File: src/rtl/mem_port_arbiter_if.sv
// Bundles the CPU fetch/data request ports and the shared Avalon-style memory bus.
// The arbiter is the bus master; the CPU and memory side are seen through the slave view.
interface mem_port_arbiter_if;
  logic [31:0] i_address;
  logic        i_read;
  logic [31:0] i_readdata;
  logic        i_done;

  logic [31:0] d_address;
  logic        d_read;
  logic        d_write;
  logic [31:0] d_writedata;
  logic [3:0]  d_byteenable;
  logic [31:0] d_readdata;
  logic        d_done;

  logic [31:0] mem_address;
  logic        mem_read;
  logic        mem_write;
  logic [31:0] mem_writedata;
  logic [3:0]  mem_byteenable;
  logic [31:0] mem_readdata;
  logic        mem_waitrequest;

  modport master (
    input  i_address, i_read, d_address, d_read, d_write, d_writedata, d_byteenable,
    input  mem_readdata, mem_waitrequest,
    output i_readdata, i_done, d_readdata, d_done,
    output mem_address, mem_read, mem_write, mem_writedata, mem_byteenable
  );

  modport slave (
    output i_address, i_read, d_address, d_read, d_write, d_writedata, d_byteenable,
    output mem_readdata, mem_waitrequest,
    input  i_readdata, i_done, d_readdata, d_done,
    input  mem_address, mem_read, mem_write, mem_writedata, mem_byteenable
  );
endinterface

File: src/rtl/mem_port_arbiter.sv
// Serialises CPU fetch and data accesses onto one memory slave; every output is registered
// and a completion pulse with captured read data is returned to the owning port.
module mem_port_arbiter #(
  parameter int DATA_PRIORITY = 0,
  parameter int READ_LATENCY  = 1
) (
  input  logic                       clk,
  input  logic                       reset_n,
  mem_port_arbiter_if.master         bus,
  output logic                       busy,
  output logic                       grant_data
);

  typedef enum logic [1:0] {IDLE, BUS, RESP} state_t;

  localparam logic [1:0] LAT_LOAD = 2'(READ_LATENCY - 1);

  state_t      state_q, state_d;
  logic [1:0]  lat_cnt_q, lat_cnt_d;
  logic        last_grant_q, last_grant_d;
  logic        grant_data_q, grant_data_d;
  logic [31:0] addr_q, addr_d;
  logic [31:0] wdata_q, wdata_d;
  logic [3:0]  be_q, be_d;
  logic        rd_q, rd_d;
  logic        wr_q, wr_d;
  logic [31:0] i_rdata_q, i_rdata_d;
  logic [31:0] d_rdata_q, d_rdata_d;
  logic        i_done_q, i_done_d;
  logic        d_done_q, d_done_d;

  logic i_elig, d_elig, pick_data;

  // A port whose done pulse is showing is not eligible, so a requester may drop late.
  assign i_elig = bus.i_read & ~i_done_q;
  assign d_elig = (bus.d_read | bus.d_write) & ~d_done_q;

  always_ff @(posedge clk or negedge reset_n) begin
    if (!reset_n) begin
      state_q      <= IDLE;
      lat_cnt_q    <= '0;
      last_grant_q <= 1'b1;
      grant_data_q <= 1'b0;
      addr_q       <= '0;
      wdata_q      <= '0;
      be_q         <= '0;
      rd_q         <= 1'b0;
      wr_q         <= 1'b0;
      i_rdata_q    <= '0;
      d_rdata_q    <= '0;
      i_done_q     <= 1'b0;
      d_done_q     <= 1'b0;
    end else begin
      state_q      <= state_d;
      lat_cnt_q    <= lat_cnt_d;
      last_grant_q <= last_grant_d;
      grant_data_q <= grant_data_d;
      addr_q       <= addr_d;
      wdata_q      <= wdata_d;
      be_q         <= be_d;
      rd_q         <= rd_d;
      wr_q         <= wr_d;
      i_rdata_q    <= i_rdata_d;
      d_rdata_q    <= d_rdata_d;
      i_done_q     <= i_done_d;
      d_done_q     <= d_done_d;
    end
  end

  always_comb begin
    state_d      = state_q;
    lat_cnt_d    = lat_cnt_q;
    last_grant_d = last_grant_q;
    grant_data_d = grant_data_q;
    addr_d       = addr_q;
    wdata_d      = wdata_q;
    be_d         = be_q;
    rd_d         = rd_q;
    wr_d         = wr_q;
    i_rdata_d    = i_rdata_q;
    d_rdata_d    = d_rdata_q;
    i_done_d     = 1'b0;
    d_done_d     = 1'b0;

    if (d_elig && !i_elig)      pick_data = 1'b1;
    else if (i_elig && !d_elig) pick_data = 1'b0;
    else if (DATA_PRIORITY != 0) pick_data = 1'b1;
    else                         pick_data = ~last_grant_q;

    case (state_q)
      IDLE: begin
        if (i_elig || d_elig) begin
          grant_data_d = pick_data;
          last_grant_d = pick_data;
          state_d      = BUS;
          if (pick_data) begin
            addr_d  = bus.d_address;
            wdata_d = bus.d_writedata;
            be_d    = bus.d_byteenable;
            wr_d    = bus.d_write;
            rd_d    = ~bus.d_write;
          end else begin
            addr_d  = bus.i_address;
            be_d    = 4'hF;
            wr_d    = 1'b0;
            rd_d    = 1'b1;
          end
        end
      end
      BUS: begin
        if (!bus.mem_waitrequest) begin
          rd_d = 1'b0;
          wr_d = 1'b0;
          if (wr_q) begin
            d_done_d = 1'b1;
            state_d  = IDLE;
          end else begin
            lat_cnt_d = LAT_LOAD;
            state_d   = RESP;
          end
        end
      end
      RESP: begin
        if (lat_cnt_q != 2'd0) begin
          lat_cnt_d = lat_cnt_q - 2'd1;
        end else begin
          state_d = IDLE;
          if (grant_data_q) begin
            d_rdata_d = bus.mem_readdata;
            d_done_d  = 1'b1;
          end else begin
            i_rdata_d = bus.mem_readdata;
            i_done_d  = 1'b1;
          end
        end
      end
      default: state_d = IDLE;
    endcase
  end

  always_comb begin
    bus.mem_address    = addr_q;
    bus.mem_read       = rd_q;
    bus.mem_write      = wr_q;
    bus.mem_writedata  = wdata_q;
    bus.mem_byteenable = be_q;
    bus.i_readdata     = i_rdata_q;
    bus.i_done         = i_done_q;
    bus.d_readdata     = d_rdata_q;
    bus.d_done         = d_done_q;
    busy               = (state_q != IDLE);
    grant_data         = grant_data_q;
  end

endmodule

File: src/flat_wrapper.sv
// flat-port wrapper written by rule: the top's interface ports become plain ports
module mem_port_arbiter_flat 
#(
  parameter int DATA_PRIORITY = 0,
  parameter int READ_LATENCY  = 1
)
  (clk, reset_n, busy, grant_data, bus_i_address, bus_i_read, bus_d_address, bus_d_read, bus_d_write, bus_d_writedata, bus_d_byteenable, bus_mem_readdata, bus_mem_waitrequest, bus_i_readdata, bus_i_done, bus_d_readdata, bus_d_done, bus_mem_address, bus_mem_read, bus_mem_write, bus_mem_writedata, bus_mem_byteenable);
  mem_port_arbiter_if bus_i ();
  input  logic clk;
  input  logic reset_n;
  output logic busy;
  output logic grant_data;
  input wire logic [$bits(bus_i.i_address)-1:0] bus_i_address;
  input wire logic [$bits(bus_i.i_read)-1:0] bus_i_read;
  input wire logic [$bits(bus_i.d_address)-1:0] bus_d_address;
  input wire logic [$bits(bus_i.d_read)-1:0] bus_d_read;
  input wire logic [$bits(bus_i.d_write)-1:0] bus_d_write;
  input wire logic [$bits(bus_i.d_writedata)-1:0] bus_d_writedata;
  input wire logic [$bits(bus_i.d_byteenable)-1:0] bus_d_byteenable;
  input wire logic [$bits(bus_i.mem_readdata)-1:0] bus_mem_readdata;
  input wire logic [$bits(bus_i.mem_waitrequest)-1:0] bus_mem_waitrequest;
  output wire logic [$bits(bus_i.i_readdata)-1:0] bus_i_readdata;
  output wire logic [$bits(bus_i.i_done)-1:0] bus_i_done;
  output wire logic [$bits(bus_i.d_readdata)-1:0] bus_d_readdata;
  output wire logic [$bits(bus_i.d_done)-1:0] bus_d_done;
  output wire logic [$bits(bus_i.mem_address)-1:0] bus_mem_address;
  output wire logic [$bits(bus_i.mem_read)-1:0] bus_mem_read;
  output wire logic [$bits(bus_i.mem_write)-1:0] bus_mem_write;
  output wire logic [$bits(bus_i.mem_writedata)-1:0] bus_mem_writedata;
  output wire logic [$bits(bus_i.mem_byteenable)-1:0] bus_mem_byteenable;
  assign bus_i.i_address = bus_i_address;
  assign bus_i.i_read = bus_i_read;
  assign bus_i.d_address = bus_d_address;
  assign bus_i.d_read = bus_d_read;
  assign bus_i.d_write = bus_d_write;
  assign bus_i.d_writedata = bus_d_writedata;
  assign bus_i.d_byteenable = bus_d_byteenable;
  assign bus_i.mem_readdata = bus_mem_readdata;
  assign bus_i.mem_waitrequest = bus_mem_waitrequest;
  assign bus_i_readdata = bus_i.i_readdata;
  assign bus_i_done = bus_i.i_done;
  assign bus_d_readdata = bus_i.d_readdata;
  assign bus_d_done = bus_i.d_done;
  assign bus_mem_address = bus_i.mem_address;
  assign bus_mem_read = bus_i.mem_read;
  assign bus_mem_write = bus_i.mem_write;
  assign bus_mem_writedata = bus_i.mem_writedata;
  assign bus_mem_byteenable = bus_i.mem_byteenable;
  mem_port_arbiter #(.DATA_PRIORITY(DATA_PRIORITY), .READ_LATENCY(READ_LATENCY)) u_core (.clk(clk), .reset_n(reset_n), .bus(bus_i), .busy(busy), .grant_data(grant_data));
endmodule
File: config.mk
export PLATFORM = asap7
export DESIGN_NAME = mem_port_arbiter_flat
export DESIGN_NICKNAME = d
export VERILOG_FILES = /design/src/rtl/mem_port_arbiter_if.sv /design/src/rtl/mem_port_arbiter.sv /design/src/flat_wrapper.sv
export SDC_FILE = /design/constraint.sdc
export NUM_CORES = 1
export LEC_CHECK = 0
export ABC_AREA = 1
export BUFFER_PORTS_ARGS = -buffer_cell BUFx3_ASAP7_75t_R
export CORE_UTILIZATION = 35
export CORNER = BC
export CTS_CLUSTER_DIAMETER = 30
export DETAILED_ROUTE_END_ITERATION = 6
export MAX_ROUTING_LAYER = M5
export PLACE_DENSITY = 0.7
export SLEW_MARGIN = 15
export SYNTH_ARGS = -nofsm -noshare
export SYNTH_HDL_FRONTEND = slang
export SYNTH_SLANG_ARGS = --single-unit
File: constraint.sdc
# times in ps, capacitances in fF
create_clock -name clk -period 410 [get_ports clk]
set_input_delay 20.5 -clock clk [delete_from_list [all_inputs] [get_ports clk]]
set_output_delay 20.5 -clock clk [all_outputs]
set_load 1 [all_outputs]
# After elaboration in Yosys (flattened, before gate mapping)
# Index checks and enable logic that the tools add are counted.
# totals
ff_bits	142
elab_cells	75
in_bits	138
out_inout_bits	138
# op_classes
n_addsub	1
n_eq_ne	7
n_mux	28
n_reduce_logical	17
n_bitwise	9
# ops
operator	count
$mux W32	1
$reduce_and A3 Y1	5
$mux W1	14
$mux W2	7
$reduce_bool A2 Y1	4
$ne A2 B2 Y1 const B	3
$not A1 Y1	6
$pmux W1 S2	3
$pmux W2 S3	1
$mux W4	1
$ne A2 B1 Y1 const B	2
$pmux W2 S2	1
$reduce_and A4 Y1	1
$and A1 B1 Y1	2
$eq A2 B1 Y1 const B	1
$eq A2 B2 Y1 const B	1
$logic_and A1 B1 Y1	2
$logic_not A1 Y1	2
$logic_not A2 Y1	1
$reduce_and A2 Y1	1
$sub A2 B1 Y2 const B	1
$logic_or A1 B1 Y1	1
$or A1 B1 Y1	1

# Logic depth before layout (Yosys ltp)
# logic_depth
ltp_word	9
mapped_depth	8
depth_no_buf	6

# Least setup slack after synthesis
# Ideal clock, no wire load.
# synth_path
kind	register -> register
start	register u_core.state_q[1]
end	register u_core.d_rdata_q[10], in the netlist u_core.bus.d_readdata[10]
path_slack_ps	244.7
setup_time_ps	14.7
required_ps	395.3
period_less_slack_ps	165.3
path_buffers	2
arrival_time_ps	150.7
path_stages_with_launch	9
path_cell_list	DFFASRHQNx1 INVx2 NAND2x1 NOR2x1 NAND2x1 BUFx6f BUFx3 NAND2x1 OA21x2
# synth_via
elab_chain_cells	2
# synth_rtl
item	line	rtl
start, declared	mem_port_arbiter.sv:18	state_t state_q, state_d;
start signal, assigned	mem_port_arbiter.sv:54	state_q <= state_d;
$eq A2 B2 Y1	mem_port_arbiter.sv:90	case (state_q)
$reduce_and A3 Y1 (no source line)	-	
end signal, assigned	mem_port_arbiter.sv:64	d_rdata_q <= d_rdata_d;
end, declared	mem_port_arbiter.sv:28	logic [31:0] d_rdata_q, d_rdata_d;
# Every way passes these cells.
# A chain may end at the register's enable or synchronous reset.

# Worst setup path in the final report
# layout_path
start	register u_core.i_done_q, in the netlist u_core.bus.i_done
end	register u_core.addr_q[30], in the netlist u_core.bus.mem_address[30]
# layout_via
elab_chain_cells	6
elab_cells_between_ends	10
classes_between	mux: 3; bitwise: 2; reduce/logical: 5
# layout_rtl
item	line	rtl
start, declared	mem_port_arbiter.sv:29	logic i_done_q, i_done_d;
start signal, assigned	mem_port_arbiter.sv:65	i_done_q <= i_done_d;
$not A1 Y1 *	mem_port_arbiter.sv:35	assign i_elig = bus.i_read & ~i_done_q;
$and A1 B1 Y1 *	mem_port_arbiter.sv:35	
$logic_and A1 B1 Y1 / $logic_not A1 Y1 (equally long branches)	mem_port_arbiter.sv:86, mem_port_arbiter.sv:85	
$mux W1 / $logic_and A1 B1 Y1 (equally long branches)	mem_port_arbiter.sv:86, mem_port_arbiter.sv:85	
$mux W1	mem_port_arbiter.sv:85	if (d_elig && !i_elig) pick_data = 1'b1;
$mux W32	mem_port_arbiter.sv:96	if (pick_data) begin
end signal, assigned	mem_port_arbiter.sv:58	addr_q <= addr_d;
end, declared	mem_port_arbiter.sv:22	logic [31:0] addr_q, addr_d;
# Mark *: on every way between the ends. The rest lies on a longest branch, timed or not.

==> impl_results.md <==
- Class of the most critical hold timing path: input port to asynchronous set/reset pin
- Worst EP required: 467 ps
- Number of synthesized register bits: 142
- Most frequent cells in the layout: BUFx2, BUFx3, INVx1
- Slew Limit Fails: 0
- Layout fillers: 1344
- M2 WL: 907 µm
- Clock Root Buffer: BUFx4
- PortBufs: 275
- Post-route DRC: 0
- Area leader, netlist: DFFASRHQNx1
- Data arrival time of the worst path: 346 ps
- I/O pins: 276
- Busiest grt layer: M3
- DR vias/cell: 5.48
- Routed WL per cell: 1.63 µm
- Sequential Power Share: 0.313
- Final nets: 1718
- R2R depth: 8
- Buf+Inv Stages, Crit Path: 3
- Worst r2r src: u_core.bus.i_done
- Failing checks: hold timing
- Core footprint: 284 µm²
- Synth cell types: 19
- Seq/Total Area, Yosys: 0.531
- Height of the die: 19.0 µm
- Ranking of synthesized cells by area: DFFASRHQNx1, NAND2x1, OAI21x1, AOI21x1, INVx1
- M3 usage: 0.175
- CTS tree: built
- Die Area: 361 µm²
- Routed Antenna Nets: 0
- Setup TNS: 0 ps
- CTS Buffer Depth: 2
- GRT Util Overall: 0.114
- Total CTS buffers: 17
- Worst path max stage delay: 69 ps
- Commonest non-fill, non-tap cell in the layout: BUFx2
- WL M4: 281 µm
- Pwr per Cell Area: 20300 nW/µm²
- Fin Clk Skew: 3.52 ps
- Comb power frac: 0.530
- Diodes inserted: 0
- Starting DRT DRC Count: 140
- Clock Latency Late Sink: 62 ps
- Total wire length: 2.80 mm
- Initial core utilization: 0.357
- Gpl congestion: 0.597
- Net Sw Frac: 0.352
- CP cell instances: NAND2x1, NOR2x1, OAI21x1, INVx3, NAND2x1, BUFx2, AOI21x1, BUFx2
- Post-CTS sizing: 0
- Vias in the first global route: 8470
- First-pass GRT wire length: 4.06 mm
- Worst-margin pin slew: 226 ps
- H-tree Lvls: 4
- Avg Inst Size Synth: 0.141 µm²
- Fmax: 3450 MHz
- Grt M2 use: 0.174
- CP startpoint kind: flop
- Peak VDD IR: 6470 µV
- Row count: 62
- Leak pwr: 0.0891 µW
- Crit path from: u_core.bus.i_done
- DRT Pass-1 Iters: 4
- Stages on worst setup path: 8
- Worst Path Max Fanout: 32
- Worst-path clk slew: 11 ps
- Status: finished, violations left
- DR vias: 9407
- Top-area cell type share of the netlist area: 0.531
- RSZ-0062 raised after global routing: no
- Layout cell share with drive strength beyond 1: 0.531
- M4 global-route usage: 0.0380
- Switch Pwr: 1220 µW
- Post-Synthesis Cells: 718
- Delay-heaviest family, CP: buffers and inverters
- Final count of negative-setup-slack endpoints: 0
- Final Cycle Share: 0.706
- Int Pwr: 2250 µW
- Max Cap Viol: 0
- Crit. End Element: flop
- Post-detail-place hpwl: 1.73 mm
- Pwr Total: 3470 µW
- WL M3: 1.43 mm
- Min Tclk post-route: 290 ps
- Clk pwr share: 0.157
- Final Hold Slack: -4.18 ps
- Slew margin rel.: 0.294
- Overflow after GRT: 0
- Largest net degree at the start of global routing: 81
- Hold Vio Cnt, Final: 3
- Slowest CP cell: INVx3
- Area grow syn2layout: 69.0%
- Syn Std Cell Area: 101 µm²
- Die Width: 19.0 µm
- Synth Warn #: 1
- Kind of critical path: flop to flop
- CTS Sinks: 142
==> flip-flops by register name, summed over array words and instances, names as in the netlist <==
name,count
u_core.bus.mem_address,32
u_core.grant_data,1
u_core.bus.i_done,1
u_core.bus.i_readdata,32
u_core.last_grant_q,1
u_core.bus.mem_writedata,32
u_core.bus.mem_byteenable,4
u_core.bus.mem_read,1
u_core.bus.d_done,1
u_core.lat_cnt_q,2
u_core.state_q,2
u_core.bus.mem_write,1
u_core.bus.d_readdata,32
==> metal layers <==
layer	vias to the layer above	share of wire
M1	3710	-
M2	4920	0.32
M3	588	0.51
M4	189	0.10
M5	0	0.063
M6	0	0
M7	-	0
==> through the flow <==
| stage | cell area (µm²) | worst slack [ps] | instances | hold slack (ps) | util |
|---|---|---|---|---|---|
| after detailed placement | 133 | 146 | 1233 | 30.3 | 0.468 |
| final | 171 | 120 | 1716 | -4.18 | 0.603 |
| after global placement | 133 | 149 | 1233 | 29.9 | 0.468 |
| after global routing | 171 | 106 | 1716 | -1.54 | 0.603 |
| after floorplan | 107 | 245 | 859 | -5.29 | - |
| after CTS | 157 | 132 | 1519 | -30.6 | 0.553 |
==> logic make-up (layout without fill, tap and decap cells) <==
logic type             count (synthesis)  in the layout  share of synthesized area
buffers and inverters                213            946                      0.109
and+or+nand+nor                      185            185                      0.160
AOI/OAI and AO/OA                    177            177                      0.198
DFF                                  142            142                      0.531
other                                  1            142                   0.000432
==> worst paths after layout <==
check	slack, ps	endpoint
worst max-delay path	120	u_core.bus.mem_address[30]
worst min-delay path	-4	u_core.bus.d_readdata[6]
worst max register to register	120	u_core.bus.mem_address[30]
worst min register to register	38	u_core.bus.i_readdata[13]
max in group asynchronous	313	u_core.bus.mem_address[20]
min in group clk	3	u_core.bus.mem_writedata[31]
==> power groups by stage <==
stage	Clock [µW]	Sequential, µW	Combinational, µW
3_5_place_dp	0	1090	1520
4_1_cts	554	1080	1700
2_1_floorplan	0	1070	1010
3_3_place_gp	0	1090	1510
6_report	545	1090	1840
5_1_grt	569	1100	1930
==> repair_timing <==
item	4_1_cts	5_1_grt
endpoints found under the hold margin	169	115
hold buffers	255	197
setup buffers	0	0
==> area by class of cell <==
type	count	area [µm²]	share of cell area
well taps	124	3.62	0.0211
multi-input cells	362	36.4	0.213
flip-flops and latches	142	53.8	0.314
inverters	179	7.89	0.0461
clock buffers	25	4.75	0.0278
clock inverters	6	0.554	0.00324
repair buffers	736	58.0	0.339
tie cells	142	6.21	0.0363
==> worst register-to-register path: stages (launching register included) <==
cell and delay [ps]:
DFFASRHQNx1 47, NAND2x1 19, NOR2x1 15, OAI21x1 66
INVx3 70, NAND2x1 28, BUFx2 18, AOI21x1 8
BUFx2 15
==> Yosys cell counts (all sizes together) <==
master / count
AO21: 2
BUF: 34
AOI21: 67
OAI21: 71
OR2: 1
NAND2: 144
INV: 179
OAI22: 1
NOR2: 4
TIEHI: 1
AND2: 36
OA21: 36
DFFASRHQN: 142
No activity file was read; power rests on OpenSTA's default activity.
